===== src/rtl/host_mem_rd_arbiter_axi_if.sv =====
// Engine-side and memory-side AXI read channels (AR + R) of the host memory read arbiter.
// mem_arid/mem_rid carry the engine index above the engine's own ID bits.
interface host_mem_rd_arbiter_axi_if #(
  parameter int N_REQ      = 4,
  parameter int ADDR_WIDTH = 64,
  parameter int DATA_WIDTH = 512,
  parameter int RID_WIDTH  = 8
);
  localparam int IDX_W = $clog2(N_REQ);

  logic [N_REQ-1:0]            req_arvalid;
  logic [N_REQ-1:0]            req_arready;
  logic [N_REQ*ADDR_WIDTH-1:0] req_araddr;
  logic [N_REQ*RID_WIDTH-1:0]  req_arid;
  logic [N_REQ*8-1:0]          req_arlen;
  logic [N_REQ-1:0]            req_rvalid;
  logic [N_REQ-1:0]            req_rready;
  logic [DATA_WIDTH-1:0]       req_rdata;
  logic [RID_WIDTH-1:0]        req_rid;
  logic [1:0]                  req_rresp;
  logic                        req_rlast;

  logic                        mem_arvalid;
  logic                        mem_arready;
  logic [ADDR_WIDTH-1:0]       mem_araddr;
  logic [RID_WIDTH+IDX_W-1:0]  mem_arid;
  logic [7:0]                  mem_arlen;
  logic                        mem_rvalid;
  logic                        mem_rready;
  logic [DATA_WIDTH-1:0]       mem_rdata;
  logic [RID_WIDTH+IDX_W-1:0]  mem_rid;
  logic [1:0]                  mem_rresp;
  logic                        mem_rlast;

  // Arbiter view
  modport master (
    input  req_arvalid, req_araddr, req_arid, req_arlen, req_rready,
    input  mem_arready, mem_rvalid, mem_rdata, mem_rid, mem_rresp, mem_rlast,
    output req_arready, req_rvalid, req_rdata, req_rid, req_rresp, req_rlast,
    output mem_arvalid, mem_araddr, mem_arid, mem_arlen, mem_rready
  );

  // Engines + memory sink view
  modport slave (
    output req_arvalid, req_araddr, req_arid, req_arlen, req_rready,
    output mem_arready, mem_rvalid, mem_rdata, mem_rid, mem_rresp, mem_rlast,
    input  req_arready, req_rvalid, req_rdata, req_rid, req_rresp, req_rlast,
    input  mem_arvalid, mem_araddr, mem_arid, mem_arlen, mem_rready
  );
endinterface


===== src/rtl/host_mem_rd_arbiter_axi.sv =====
// Round-robin AR arbiter with per-engine outstanding-burst credits; R beats are
// steered back to engines combinationally using the index in the upper RID bits.
module host_mem_rd_arbiter_axi #(
  parameter int N_REQ           = 4,
  parameter int ADDR_WIDTH      = 64,
  parameter int DATA_WIDTH      = 512,
  parameter int RID_WIDTH       = 8,
  parameter int MAX_OUTSTANDING = 32
) (
  input  logic                   clk,
  input  logic                   reset_n,
  host_mem_rd_arbiter_axi_if.master bus,
  output logic                   bad_rid_err
);
  localparam int IDX_W = $clog2(N_REQ);
  localparam int CNT_W = $clog2(MAX_OUTSTANDING + 1);
  localparam int N_IDX = 1 << IDX_W;

  logic [IDX_W-1:0]      rr, gnt_idx, rr_next;
  logic [N_REQ-1:0]      eligible, grant;
  logic                  gnt_valid, slot_open, take;
  logic [CNT_W-1:0]      cnt [N_REQ];

  logic                  ar_valid;
  logic [ADDR_WIDTH-1:0] ar_addr;
  logic [RID_WIDTH+IDX_W-1:0] ar_id;
  logic [7:0]            ar_len;

  logic [IDX_W-1:0]      k;
  logic [N_IDX-1:0]      idx_ok;
  logic                  k_ok, sel_ready, r_ready, r_last_hs;
  logic [N_REQ-1:0]      r_valid;

  always_comb begin
    for (int unsigned i = 0; i < N_REQ; i++)
      eligible[i] = bus.req_arvalid[i] && (cnt[i] < CNT_W'(MAX_OUTSTANDING));
  end

  // First eligible engine at or after the round-robin pointer, wrapping.
  always_comb begin
    gnt_idx   = '0;
    gnt_valid = 1'b0;
    for (int unsigned off = 0; off < N_REQ; off++) begin
      int unsigned idx;
      idx = (32'(rr) + off) % unsigned'(N_REQ);
      if (!gnt_valid && eligible[idx]) begin
        gnt_valid = 1'b1;
        gnt_idx   = IDX_W'(idx);
      end
    end
  end

  assign slot_open = !ar_valid || bus.mem_arready;
  assign take      = slot_open && gnt_valid && reset_n;
  assign grant     = take ? (N_REQ'(1) << gnt_idx) : '0;
  assign rr_next   = (gnt_idx == IDX_W'(N_REQ - 1)) ? '0 : gnt_idx + 1'b1;

  always_ff @(posedge clk or negedge reset_n) begin
    if (!reset_n) begin
      ar_valid <= 1'b0;
      ar_addr  <= '0;
      ar_id    <= '0;
      ar_len   <= '0;
      rr       <= '0;
    end else if (slot_open) begin
      ar_valid <= gnt_valid;
      if (gnt_valid) begin
        ar_addr <= bus.req_araddr[gnt_idx*ADDR_WIDTH +: ADDR_WIDTH];
        ar_id   <= {gnt_idx, bus.req_arid[gnt_idx*RID_WIDTH +: RID_WIDTH]};
        ar_len  <= bus.req_arlen[gnt_idx*8 +: 8];
        rr      <= rr_next;
      end
    end
  end

  assign k = bus.mem_rid[RID_WIDTH +: IDX_W];

  // Indices beyond N_REQ only exist when N_REQ is not a power of two.
  always_comb begin
    for (int unsigned i = 0; i < N_IDX; i++)
      idx_ok[i] = (i < unsigned'(N_REQ));
  end

  assign k_ok = idx_ok[k];

  always_comb begin
    r_valid   = '0;
    sel_ready = 1'b0;
    for (int unsigned i = 0; i < N_REQ; i++) begin
      if (k == IDX_W'(i)) begin
        r_valid[i] = bus.mem_rvalid;
        sel_ready  = bus.req_rready[i];
      end
    end
  end

  assign r_ready   = k_ok ? sel_ready : 1'b1;
  assign r_last_hs = bus.mem_rvalid && r_ready && bus.mem_rlast && k_ok;

  for (genvar i = 0; i < N_REQ; i++) begin : g_cnt
    logic inc, dec;
    assign inc = grant[i];
    assign dec = r_last_hs && (k == IDX_W'(i));

    always_ff @(posedge clk or negedge reset_n) begin
      if (!reset_n)
        cnt[i] <= '0;
      else if (inc && !dec && cnt[i] != CNT_W'(MAX_OUTSTANDING))
        cnt[i] <= cnt[i] + 1'b1;
      else if (dec && !inc && cnt[i] != '0)
        cnt[i] <= cnt[i] - 1'b1;
    end
  end

  always_ff @(posedge clk or negedge reset_n) begin
    if (!reset_n)
      bad_rid_err <= 1'b0;
    else if (bus.mem_rvalid && !k_ok)
      bad_rid_err <= 1'b1;
  end

  assign bus.req_arready = grant;
  assign bus.mem_arvalid = ar_valid;
  assign bus.mem_araddr  = ar_addr;
  assign bus.mem_arid    = ar_id;
  assign bus.mem_arlen   = ar_len;
  assign bus.req_rvalid  = r_valid;
  assign bus.mem_rready  = r_ready;
  assign bus.req_rdata   = bus.mem_rdata;
  assign bus.req_rid     = bus.mem_rid[RID_WIDTH-1:0];
  assign bus.req_rresp   = bus.mem_rresp;
  assign bus.req_rlast   = bus.mem_rlast;
endmodule


===== src/flat_wrapper.sv =====
// flat-port wrapper written by rule: the top's interface ports become plain ports
module host_mem_rd_arbiter_axi_flat 
#(
  parameter int N_REQ           = 4,
  parameter int ADDR_WIDTH      = 64,
  parameter int DATA_WIDTH      = 512,
  parameter int RID_WIDTH       = 8,
  parameter int MAX_OUTSTANDING = 32
)
  (clk, reset_n, bad_rid_err, bus_req_arvalid, bus_req_araddr, bus_req_arid, bus_req_arlen, bus_req_rready, bus_mem_arready, bus_mem_rvalid, bus_mem_rdata, bus_mem_rid, bus_mem_rresp, bus_mem_rlast, bus_req_arready, bus_req_rvalid, bus_req_rdata, bus_req_rid, bus_req_rresp, bus_req_rlast, bus_mem_arvalid, bus_mem_araddr, bus_mem_arid, bus_mem_arlen, bus_mem_rready);
  host_mem_rd_arbiter_axi_if #(.N_REQ(N_REQ), .ADDR_WIDTH(ADDR_WIDTH), .DATA_WIDTH(DATA_WIDTH), .RID_WIDTH(RID_WIDTH)) bus_i ();
  input  logic clk;
  input  logic reset_n;
  output logic bad_rid_err;
  input wire logic [$bits(bus_i.req_arvalid)-1:0] bus_req_arvalid;
  input wire logic [$bits(bus_i.req_araddr)-1:0] bus_req_araddr;
  input wire logic [$bits(bus_i.req_arid)-1:0] bus_req_arid;
  input wire logic [$bits(bus_i.req_arlen)-1:0] bus_req_arlen;
  input wire logic [$bits(bus_i.req_rready)-1:0] bus_req_rready;
  input wire logic [$bits(bus_i.mem_arready)-1:0] bus_mem_arready;
  input wire logic [$bits(bus_i.mem_rvalid)-1:0] bus_mem_rvalid;
  input wire logic [$bits(bus_i.mem_rdata)-1:0] bus_mem_rdata;
  input wire logic [$bits(bus_i.mem_rid)-1:0] bus_mem_rid;
  input wire logic [$bits(bus_i.mem_rresp)-1:0] bus_mem_rresp;
  input wire logic [$bits(bus_i.mem_rlast)-1:0] bus_mem_rlast;
  output wire logic [$bits(bus_i.req_arready)-1:0] bus_req_arready;
  output wire logic [$bits(bus_i.req_rvalid)-1:0] bus_req_rvalid;
  output wire logic [$bits(bus_i.req_rdata)-1:0] bus_req_rdata;
  output wire logic [$bits(bus_i.req_rid)-1:0] bus_req_rid;
  output wire logic [$bits(bus_i.req_rresp)-1:0] bus_req_rresp;
  output wire logic [$bits(bus_i.req_rlast)-1:0] bus_req_rlast;
  output wire logic [$bits(bus_i.mem_arvalid)-1:0] bus_mem_arvalid;
  output wire logic [$bits(bus_i.mem_araddr)-1:0] bus_mem_araddr;
  output wire logic [$bits(bus_i.mem_arid)-1:0] bus_mem_arid;
  output wire logic [$bits(bus_i.mem_arlen)-1:0] bus_mem_arlen;
  output wire logic [$bits(bus_i.mem_rready)-1:0] bus_mem_rready;
  assign bus_i.req_arvalid = bus_req_arvalid;
  assign bus_i.req_araddr = bus_req_araddr;
  assign bus_i.req_arid = bus_req_arid;
  assign bus_i.req_arlen = bus_req_arlen;
  assign bus_i.req_rready = bus_req_rready;
  assign bus_i.mem_arready = bus_mem_arready;
  assign bus_i.mem_rvalid = bus_mem_rvalid;
  assign bus_i.mem_rdata = bus_mem_rdata;
  assign bus_i.mem_rid = bus_mem_rid;
  assign bus_i.mem_rresp = bus_mem_rresp;
  assign bus_i.mem_rlast = bus_mem_rlast;
  assign bus_req_arready = bus_i.req_arready;
  assign bus_req_rvalid = bus_i.req_rvalid;
  assign bus_req_rdata = bus_i.req_rdata;
  assign bus_req_rid = bus_i.req_rid;
  assign bus_req_rresp = bus_i.req_rresp;
  assign bus_req_rlast = bus_i.req_rlast;
  assign bus_mem_arvalid = bus_i.mem_arvalid;
  assign bus_mem_araddr = bus_i.mem_araddr;
  assign bus_mem_arid = bus_i.mem_arid;
  assign bus_mem_arlen = bus_i.mem_arlen;
  assign bus_mem_rready = bus_i.mem_rready;
  host_mem_rd_arbiter_axi #(.N_REQ(N_REQ), .ADDR_WIDTH(ADDR_WIDTH), .DATA_WIDTH(DATA_WIDTH), .RID_WIDTH(RID_WIDTH), .MAX_OUTSTANDING(MAX_OUTSTANDING)) u_core (.clk(clk), .reset_n(reset_n), .bus(bus_i), .bad_rid_err(bad_rid_err));
endmodule

===== config.mk =====
export PLATFORM = asap7
export DESIGN_NAME = host_mem_rd_arbiter_axi_flat
export DESIGN_NICKNAME = d
export VERILOG_FILES = /design/src/rtl/host_mem_rd_arbiter_axi_if.sv /design/src/rtl/host_mem_rd_arbiter_axi.sv /design/src/flat_wrapper.sv
export SDC_FILE = /design/constraint.sdc
export NUM_CORES = 1
export LEC_CHECK = 0
export BUFFER_PORTS_ARGS = -buffer_cell BUFx2_ASAP7_75t_R
export CAP_MARGIN = 20
export CORE_AREA = 1.2 1.2 49.6 49.8
export CORNER = WC
export CTS_BUF_LIST = BUFx4_ASAP7_75t_R
export DETAILED_ROUTE_END_ITERATION = 16
export DIE_AREA = 0 0 50.8 51
export PLACE_DENSITY_LB_ADDON = 0.08
export RECOVER_POWER = 50
export SYNTH_ARGS = -nofsm -noshare
export SYNTH_HDL_FRONTEND = slang
export SYNTH_SLANG_ARGS = --single-unit

===== constraint.sdc =====
# times in ps, capacitances in fF
create_clock -name clk -period 616 [get_ports clk]
set_input_delay 92.4 -clock clk [delete_from_list [all_inputs] [get_ports clk]]
set_output_delay 92.4 -clock clk [all_outputs]
set_load 3 [all_outputs]

==> results_dict.tcl, run 1 <==
set metrics [dict create \
    outcome "finished, final reports clean" \
    cp_data_required_time_ps 710 \
    ir_drop_mv 0.769 \
    grt_pass1_vias 11383 \
    final-max-slew-violation-count 0 \
    r2r-start "u_core.cnt[23]" \
    dpl.hpwl_mm 7.02 \
    rsz0062_at_grt "true" \
    cp-start-kind "flop" \
    die_area_sq_um 2590 \
    reg2regPathDepth 9 \
    cts_htree_levels 3 \
    number_of_input_and_output_port_buffers_inserted 427 \
    cell_class_contributing_the_biggest_share_of_worst_path_delay "simple AND/OR/NAND/NOR gates" \
    cpMaxStageDelayCell "DFFASRHQNx1_ASAP7_75t_R" \
    postSynthRegisterBits 109 \
    clock_root_buffer_master "BUFx4_ASAP7_75t_R" \
    globalRoute.totalOverflow 0 \
    global_route.usage.total_pct 3.83 \
    post_synth_inst_count 1389 \
    count_of_unique_library_cells_instantiated_by_yosys 37 \
    cts-root-to-sink-buffers 2 \
    synth_async_sr_flop_share_pct 100 \
    die-height_microns 51 \
    setup.worst_path.start "u_core.cnt[23]" \
    timing.fmax_mhz 1690 \
    drt_iter0_markers 214 \
    critPathMaxStageDelay_ps 105 \
    worstSetupPathType "flop to flop" \
    ant_nets 0 \
    io-pin-count 1473 \
    critical_path.most_common_cell "AND2x2_ASAP7_75t_R" \
    min_path_type "input port to flop" \
    timing.critical_path.cells "BUFx3, AND2x2, AO221x1, AO22x2, BUFx2, OR4x2, AND2x2, OA21x2, XNOR2x2" \
    min_period_over_period_pct 95.9 \
    final_replace_weighted_congestion 0.516 \
    fin_worst_skew_ps 10.8 \
    grt_start_max_net_pins 55 \
    ys.warnings.count 1 \
    routed-wl-m3_mm 2.76 \
    syn_area_per_cell_sq_um 0.109 \
    p_leak_nw 2050 \
    syn2layout_area_growth_pct 9.08 \
    n_antenna_cell 0 \
    hold_ep "u_core.bus.mem_araddr[44]" \
    detail_route.wirelength_mm 8.57 \
    r2r_slack_ps 25 \
    most-common-layout-cells "465 x BUFx2_ASAP7_75t_R, 121 x AO21x1_ASAP7_75t_R, 117 x AND2x2_ASAP7_75t_R, 109 x DFFASRHQNx1_ASAP7_75t_R, 109 x TIEHIx1_ASAP7_75t_R" \
    arr_time_crit_path_ps 685 \
    dr_total_vias 12322 \
    endpoint_kind "flop" \
    nNetsFinal 2270 \
    clk_pin_slew_worst_paths_ps 55 \
    post_layout_min_period_ps 591 \
    worst-path-max-fanout 9 \
    row_count 179 \
    vias_per_cell 6.60 \
    tightest_slew_ps 271 \
    hold-path-cell-count 3 \
    wl_per_cell_microns 4.59 \
    numCtsBuffers 9 \
    m4WireLength_mm 1.28 \
    mostFrequentLayoutCell "BUFx2_ASAP7_75t_R" \
    drive_above_1_share_pct 58.3 \
    cts_tree "done" \
    path_buf_inv 2 \
    floorplan.core_area_sq_um 2340 \
    sink_count 109 \
    pwr_density_cell_nw_per_um2 2320 \
    grt_first_pass_wirelength_mm 10.8 \
    setup_viol 0 \
    floorplan.die.width_microns 50.8 \
    worst_skew_pair.late_latency_ps 124 \
    floorplan.initialDensity_pct 6.47 \
    report.final.hold_viol_count 0 \
    synth_seq_area_share_pct 27.4 \
    finalInstanceArea_sq_um 165 \
    wirelength_m2_mm 2.98 \
    postPlaceCellArea_sq_um 160 \
    min-delay-start "bus_req_araddr[236]" \
    reg2reg_to "u_core.cnt[9]" \
    report.power.total_mw 0.383 \
    finalSetupTns_ps 0 \
    dominantRegCellSynth "DFFASRHQNx1_ASAP7_75t_R" \
    slew-limit-headroom_pct 15.2 \
    cap_viol_max_count 0 \
    post_synth_instance_area_sq_um 151 \
    drcViolationCount 0 \
    first_pass_drt_iterations 3 \
]
==> repair_timing <==
item                       4_1_cts  5_1_grt
resized for setup               19       11
hold buffers                     2        4
setup buffers                   21        2
hold endpoints to repair        26        4
pin swaps                       10        6
setup endpoints to repair        4       75
==> cells by family after synthesis <==
family / after synthesis / synth area share (%)
xor+xnor: 19 / 2.03
flops: 109 / 27.4
compound gates: 300 / 23.0
other cells: 2 / 0.0579
simple gates: 258 / 15.4
buf+inv: 701 / 32.1
==> cell usage after synthesis, types with 4 or more instances <==
| cell type | n | area (sq um) |
|---|---|---|
| OR4x1_ASAP7_75t_R | 6 | 0.612 |
| AND4x1_ASAP7_75t_R | 6 | 0.612 |
| AOI22x1_ASAP7_75t_R | 5 | 0.729 |
| AO22x1_ASAP7_75t_R | 32 | 4.20 |
| NAND2x1_ASAP7_75t_R | 9 | 0.787 |
| XNOR2x2_ASAP7_75t_R | 17 | 2.73 |
| BUFx3_ASAP7_75t_R | 4 | 0.350 |
| AND2x2_ASAP7_75t_R | 122 | 10.7 |
| DFFASRHQNx1_ASAP7_75t_R | 109 | 41.3 |
| OR3x1_ASAP7_75t_R | 39 | 3.41 |
| NOR3x1_ASAP7_75t_R | 5 | 0.802 |
| AO222x2_ASAP7_75t_R | 52 | 9.10 |
| AND3x1_ASAP7_75t_R | 20 | 1.75 |
| AO21x1_ASAP7_75t_R | 122 | 10.7 |
| AO32x1_ASAP7_75t_R | 4 | 0.467 |
| INVx1_ASAP7_75t_R | 107 | 4.68 |
| OA21x2_ASAP7_75t_R | 44 | 4.49 |
| OA211x2_ASAP7_75t_R | 31 | 3.62 |
| NOR2x1_ASAP7_75t_R | 12 | 1.05 |
| BUFx2_ASAP7_75t_R | 582 | 42.4 |
| OR2x2_ASAP7_75t_R | 32 | 2.80 |
| BUFx4f_ASAP7_75t_R | 5 | 0.583 |
==> area by class of cell <==
class	count	area [sq um]
Clock buffer	10	1.02
Clock inverter	6	0.379
Fill cell	8648	2170
Inverter	107	4.68
Multi-Input combinational cell	577	61.6
Sequential cell	109	41.3
Tap cell	448	13.1
Tie cell	110	4.81
Timing Repair Buffer	499	37.9
==> metrics by stage <==
step / setup slack (ps) / utilization [%] / instances / hold slack (ps)
2_1_floorplan: 88.0 / - / 1497 / 64.2
3_3_place_gp: 21.6 / 6.87 / 1822 / 105
3_5_place_dp: 22.4 / 6.87 / 1822 / 105
4_1_cts: -6.80 / 7.03 / 1859 / 4.96
5_1_grt: -20.0 / 7.05 / 1866 / 0.0386
6_report: 25.1 / 7.05 / 1866 / 34.8
==> metal layers <==
layer | share of wire, % | global-route usage (%)
M6 | 4.1 | 1.62
M2 | 35 | 7.05
M4 | 15 | 3.10
M3 | 32 | 5.21
M5 | 12 | 2.71
M7 | 2.3 | 0.735
==> power by group <==
| part | internal (mW) | leakage, nW | total (mW) | switching, mW |
|---|---|---|---|---|
| clock network | 0.0255 | 21.5 | 0.0906 | 0.0651 |
| registers | 0.133 | 221 | 0.153 | 0.0196 |
| logic | 0.0771 | 1810 | 0.139 | 0.0603 |
==> how the worst max path moves through the flow <==
stage / depth (start not counted) / slack [ps] / endpoint
final: 9 / 25 / u_core.cnt[9]
after global routing: 6 / -20 / bus_req_arready[3]
after CTS: 6 / -7 / bus_req_arready[3]
after detailed placement: 8 / 22 / u_core.bus.mem_araddr[28]
after global placement: 9 / 22 / u_core.bus.mem_araddr[28]
after floorplan: 8 / 88 / u_core.cnt[16]
==> state kept, by name, summed over array words and instances (netlist names) <==
register,cells
u_core.rr,2
u_core.bus.mem_araddr,64
u_core.bus.mem_arid,10
u_core.cnt,24
u_core.bus.mem_arvalid,1
u_core.bus.mem_arlen,8
==> worst min-delay path: cells and delay by family <==
kind	cells	cell delay (ps)
AO/OA/AOI/OAI	2	73
buffers and inverters	1	23
Power figures use the tool's default switching activity.
==> run 2, diff against run 1 <==
--- a/config.mk
+++ b/config.mk
@@ -7,11 +7,11 @@
 export LEC_CHECK = 0
 export BUFFER_PORTS_ARGS = -buffer_cell BUFx2_ASAP7_75t_R
 export CAP_MARGIN = 20
-export CORE_AREA = 1.2 1.2 49.6 49.8
+export CORE_AREA = 1.5 1.5 48.5 48.7
 export CORNER = WC
 export CTS_BUF_LIST = BUFx4_ASAP7_75t_R
 export DETAILED_ROUTE_END_ITERATION = 16
-export DIE_AREA = 0 0 50.8 51
+export DIE_AREA = 0 0 50 50.2
 export PLACE_DENSITY_LB_ADDON = 0.08
 export RECOVER_POWER = 50
 export SYNTH_ARGS = -nofsm -noshare
==> run 2 against run 1 <==
The flow now finishes with violations (slew limit). First-iteration DRC count shrank 36%. Worst hold slack lost 5.0 ps. Clock skew shrank 0.83 ps. Die area shrank 3.1%. Final cell count grew 0.96%. Setup slack lost 7.0 ps. Clock power grew 2.9%. Non-clock buffer count grew 30. Flip-flop and latch count is the same. Total power grew 1.3%. Critical path type is now flop to primary output. Largest power group unchanged. Highest routed layer unchanged.
==> results_dict.tcl, run 2 (synthesis gave the netlist of run 1 again) <==
set metrics [dict create \
    worst_skew_pair.late_latency_ps 125 \
    cp-start-kind "flop" \
    row_count 174 \
    numCtsBuffers 9 \
    floorplan.core_area_sq_um 2210 \
    number_of_input_and_output_port_buffers_inserted 427 \
    worst-path-max-fanout 5 \
    drive_above_1_share_pct 59.3 \
    arr_time_crit_path_ps 505 \
    clk_pin_slew_worst_paths_ps 57 \
    ir_drop_mv 0.686 \
    grt_pass1_vias 11519 \
    dr_total_vias 12464 \
    slew-limit-headroom_pct -25.8 \
    post_layout_min_period_ps 598 \
    most-common-layout-cells "492 x BUFx2_ASAP7_75t_R, 121 x AO21x1_ASAP7_75t_R, 119 x AND2x2_ASAP7_75t_R, 109 x DFFASRHQNx1_ASAP7_75t_R, 109 x TIEHIx1_ASAP7_75t_R" \
    drt_iter0_markers 136 \
    setup.worst_path.start "u_core.rr[0]" \
    first_pass_drt_iterations 4 \
    cp_data_required_time_ps 524 \
    report.final.hold_viol_count 0 \
    cts_tree "done" \
    n_antenna_cell 0 \
    setup_viol 0 \
    min_period_over_period_pct 97.0 \
    ant_nets 0 \
    dp_cells 1817 \
    cts-root-to-sink-buffers 2 \
    outcome "finished with violations" \
    fin_worst_skew_ps 9.99 \
    clock_root_buffer_master "BUFx4_ASAP7_75t_R" \
    cts_htree_levels 3 \
    die-height_microns 50.2 \
    timing.fmax_mhz 1670 \
    floorplan.initialDensity_pct 6.84 \
    grt_start_max_net_pins 50 \
    final_replace_weighted_congestion 0.517 \
    wl_per_cell_microns 4.57 \
    cap_viol_max_count 0 \
    p_leak_nw 2110 \
    globalRoute.totalOverflow 0 \
    min-delay-start "bus_req_araddr[229]" \
    syn2layout_area_growth_pct 10.9 \
    final_cells 1884 \
    die_area_sq_um 2510 \
    drcViolationCount 0 \
    floorplan.die.width_microns 50 \
    global_route.usage.total_pct 3.96 \
    mostFrequentLayoutCell "BUFx2_ASAP7_75t_R" \
    vias_per_cell 6.62 \
    sink_count 109 \
    report.power.total_mw 0.388 \
    io-pin-count 1473 \
    r2r-start "u_core.rr[0]" \
    dpl.hpwl_mm 7.08 \
    largest_register_ff_count 64 \
    failed_checks "slew limit" \
    final-max-slew-violation-count 90 \
    endpoint_kind "primary output" \
    detail_route.wirelength_mm 8.62 \
    tightest_slew_ps 403 \
    nNetsFinal 2300 \
    pwr_density_cell_nw_per_um2 2320 \
    grt_first_pass_wirelength_mm 10.9 \
    worstSetupPathType "flop to primary output" \
    rsz0062_at_grt "true" \
    min_path_type "input port to flop" \
]
-- run 2: cell types whose count changed in the layout (fill, tap and decap cells not counted), sizes merged --
cell	before	now
BUF	509	538
CKINVDC	0	1
-- run 2: layout make-up --
| type | instances | area [sq um] |
|---|---|---|
| flip-flops and latches | 109 | 41.3 |
| multi-input cells | 577 | 61.6 |
| clock buffers | 9 | 0.919 |
| tie cells | 110 | 4.81 |
| repair buffers | 529 | 40.6 |
| inverters | 107 | 4.69 |
| well taps | 436 | 12.7 |
| fillers | 8284 | 2040 |
| clock inverters | 7 | 0.729 |
-- run 2: metrics by stage --
| step | utilization [%] | hold slack (ps) | setup WS (ps) | setup TNS (ps) | area (sq um) |
|---|---|---|---|---|---|
| detailed placement | 7.30 | 105 | 2.42 | 0 | 161 |
| global placement | 7.30 | 103 | 11.3 | 0 | 161 |
| global route | 7.58 | 0.171 | -28.9 | -104 | 167 |
| finish | 7.58 | 29.8 | 18.2 | 0 | 167 |
| floorplan | - | 64.2 | 88.0 | 0 | 156 |
| CTS | 7.50 | 0.0539 | -14.5 | -51.8 | 165 |
-- run 2: critical path: stages (launching register included) --
cell	delay, ps
DFFASRHQNx1_ASAP7_75t_R	123
BUFx3_ASAP7_75t_R	43
AND4x1_ASAP7_75t_R	26
AO31x2_ASAP7_75t_R	39
OR4x2_ASAP7_75t_R	89
NOR2x2_ASAP7_75t_R	28
BUFx6f_ASAP7_75t_R	31
-- run 2: path summary, 6_finish.rpt --
kind	endpoint	slack (ps)	cells after the start
max	bus_req_arready[1]	18	6
min	u_core.bus.mem_araddr[37]	30	3
max reg2reg	u_core.bus.mem_araddr[34]	40	10
min reg2reg	u_core.bus.mem_arid[9]	104	2
max in group asynchronous	u_core.bus.mem_araddr[9]	286	4
min in group asynchronous	u_core.bus.mem_araddr[44]	99	3
-- run 2: where the power goes --
group | internal, mW | total [mW] | switching (mW)
Combinational | 0.0788 | 0.142 | 0.0611
Clock | 0.0247 | 0.0932 | 0.0685
Sequential | 0.133 | 0.153 | 0.0194
-- run 2: metal layers --
metal | global-route usage [%] | routed length (microns)
M4 | 3.21 | 1280
M7 | 0.345 | 88
M6 | 1.48 | 312
M3 | 5.73 | 2960
M5 | 2.85 | 1020
M2 | 7.20 | 2950
-- run 2: what timing repair did --
item | CTS | global route
endpoints found under the hold margin | 3 | 29
pin swaps | 8 | 2
resized for setup | 27 | 2
setup endpoints to repair | 20 | 8
setup buffers | 20 | 0
hold buffers | 3 | 28
==> run 3, diff against run 2 <==
--- a/config.mk
+++ b/config.mk
@@ -13,7 +13,6 @@
 export DETAILED_ROUTE_END_ITERATION = 16
 export DIE_AREA = 0 0 50 50.2
 export PLACE_DENSITY_LB_ADDON = 0.08
-export RECOVER_POWER = 50
 export SYNTH_ARGS = -nofsm -noshare
 export SYNTH_HDL_FRONTEND = slang
 export SYNTH_SLANG_ARGS = --single-unit
==> run 3 against run 2 <==
The flow now finishes without violations. Worst hold slack stayed put. Setup slack stayed put. Core utilization hardly changed. Cell area hardly changed. Global-route usage stayed put. Non-clock buffer count stayed put. Clock power hardly changed. Die area stayed put. Largest cell class unchanged. Largest power group unchanged. Highest routed layer unchanged.
==> results_dict.tcl, run 3 (synthesis gave the netlist of run 1 again) <==
set metrics [dict create \
    outcome "finished, final reports clean" \
    wl_per_cell_microns 4.57 \
    setup.worst_path.start "u_core.rr[0]" \
    critPathMaxStageDelay_ps 123 \
    floorplan.die.width_microns 50 \
    number_of_input_and_output_port_buffers_inserted 427 \
    endpoint "bus_req_arready[1]" \
    r2r_slack_ps 40 \
    sequentialPowerShare_pct 39.3 \
    final_cells 1884 \
    cpMaxStageDelayCell "DFFASRHQNx1_ASAP7_75t_R" \
    power_switching_mw 0.149 \
    grt_pass1_vias 11519 \
    p_leak_nw 2110 \
    cp-start-kind "flop" \
    ant_nets 0 \
    report.power.total_mw 0.388 \
    reg2regPathDepth 10 \
    report.final.hold_viol_count 0 \
    fin_worst_skew_ps 9.99 \
    cp.depth 6 \
    timing.fmax_mhz 1670 \
    min-delay-start "bus_req_araddr[229]" \
    floorplan.core_area_sq_um 2210 \
    cell_class_contributing_the_biggest_share_of_worst_path_delay "simple AND/OR/NAND/NOR gates" \
    pwr_density_cell_nw_per_um2 2310 \
    min_period_over_period_pct 97.0 \
    cts_htree_levels 3 \
    endpoint_kind "primary output" \
    clkPwrFrac_pct 24.0 \
    timing.critical_path.cells "BUFx3, AND4x1, AO31x2, OR4x2, NOR2x2, BUFx6f" \
    detail_route.wirelength_mm 8.62 \
    row_count 174 \
    cap_viol_max_count 0 \
    globalRoute.totalOverflow 0 \
    arr_time_crit_path_ps 505 \
    syn2layout_area_growth_pct 10.9 \
    die-height_microns 50.2 \
    fillerInstances 8284 \
    worst_skew_pair.late_latency_ps 125 \
    r2r-start "u_core.rr[0]" \
    io-pin-count 1473 \
    drt_iter0_markers 136 \
    drive_above_1_share_pct 59.3 \
    dp_cells 1817 \
    cts_tree "done" \
    slew-limit-headroom_pct 37.1 \
    cts-root-to-sink-buffers 2 \
    path_buf_inv 2 \
    die_area_sq_um 2510 \
    grt_first_pass_wirelength_mm 10.9 \
    first_pass_drt_iterations 4 \
    post_layout_min_period_ps 598 \
    switching_share_pct 38.4 \
    cp_data_required_time_ps 524 \
    dpl.hpwl_mm 7.08 \
    worstSetupPathType "flop to primary output" \
    worst-path-max-fanout 5 \
    drcViolationCount 0 \
    floorplan.initialDensity_pct 6.84 \
    setup_viol 0 \
    largest_register_ff_count 64 \
    grt_start_max_net_pins 50 \
    power_share_of_the_combinational_group_pct 36.6 \
    n_antenna_cell 0 \
    min_path_type "input port to flop" \
    reg2reg_to "u_core.bus.mem_araddr[34]" \
    ir_drop_mv 0.686 \
    sink_count 109 \
    worst_slack_setup_final_ps 18.2 \
    numCtsBuffers 9 \
    clk_pin_slew_worst_paths_ps 57 \
    most-common-layout-cells "489 x BUFx2_ASAP7_75t_R, 121 x AO21x1_ASAP7_75t_R, 119 x AND2x2_ASAP7_75t_R, 109 x DFFASRHQNx1_ASAP7_75t_R, 109 x TIEHIx1_ASAP7_75t_R" \
    cell_internal_power_mw 0.237 \
    finalSetupTns_ps 0 \
    nNetsFinal 2300 \
    tightest_slew_ps 201 \
    mostFrequentLayoutCell "BUFx2_ASAP7_75t_R" \
    vias_per_cell 6.61 \
    rsz0062_at_grt "true" \
    global_route.usage.total_pct 3.96 \
    dr_total_vias 12462 \
    final-max-slew-violation-count 0 \
    placement.setup.worst_slack_ps 2.42 \
    final_replace_weighted_congestion 0.517 \
    clock_root_buffer_master "BUFx4_ASAP7_75t_R" \
]
## run 3: cell count changes in the layout (fill, tap and decap cells not counted)
cell / delta
BUFx2_ASAP7_75t_R: -3
BUFx5_ASAP7_75t_R: +3
## run 3: tightest hold or removal path: cells and delay by family
family / cells / cell delay, ps
buffers and inverters: 1 / 24
AOI/OAI and AO/OA: 2 / 73
## run 3: worst min-delay path by stage
stage,to,slack [ps],cells past startpoint
2_1_floorplan,u_core.bus.mem_araddr[0],64,0
3_3_place_gp,u_core.bus.mem_arid[9],103,2
3_5_place_dp,u_core.bus.mem_arid[9],105,2
4_1_cts,u_core.bus.mem_araddr[28],0.05,3
5_1_grt,u_core.bus.mem_araddr[4],0.2,3
6_report,u_core.bus.mem_araddr[37],30,3
## run 3: repair_timing
action                                 4_1_cts  5_1_grt
endpoints found under the hold margin        3       29
pin swaps                                    8        2
setup endpoints to repair                   20        8
resized for setup                           27        2
setup buffers                               20        0
hold buffers                                 3       28
## run 3: routing by layer
layer	vias up	wire length (microns)	global-route usage (%)
M7	-	88	0.345
M6	54	312	1.48
M5	392	1020	2.85
M4	894	1280	3.21
M3	921	2960	5.73
M2	6092	2950	7.20
M1	4109	-	-
## run 3: area by class of cell
type / instances / area, sq um / area share [%]
multi-input combinational: 577 / 61.6 / 36.8
sequential: 109 / 41.3 / 24.7
timing repair buffer: 529 / 40.8 / 24.3
tap: 436 / 12.7 / 7.59
tie: 110 / 4.81 / 2.87
inverter: 107 / 4.69 / 2.80
clock buffer: 9 / 0.919 / 0.548
clock inverter: 7 / 0.729 / 0.435
## run 3: per-stage QoR
stage	hold slack [ps]	utilization (%)	instance area, sq um
final	29.8	7.59	168
after floorplan	64.2	-	156
after detailed placement	105	7.30	161
after global routing	0.171	7.59	168
after global placement	103	7.30	161
after CTS	0.0539	7.50	165
## run 3: power by group through the flow
stage / clock (mW) / sequential, mW / combinational [mW]
floorplan: 0 / 0.147 / 0.180
global placement: 0 / 0.157 / 0.142
CTS: 0.106 / 0.153 / 0.144
finish: 0.0932 / 0.153 / 0.142
global route: 0.112 / 0.155 / 0.152
detailed placement: 0 / 0.157 / 0.142
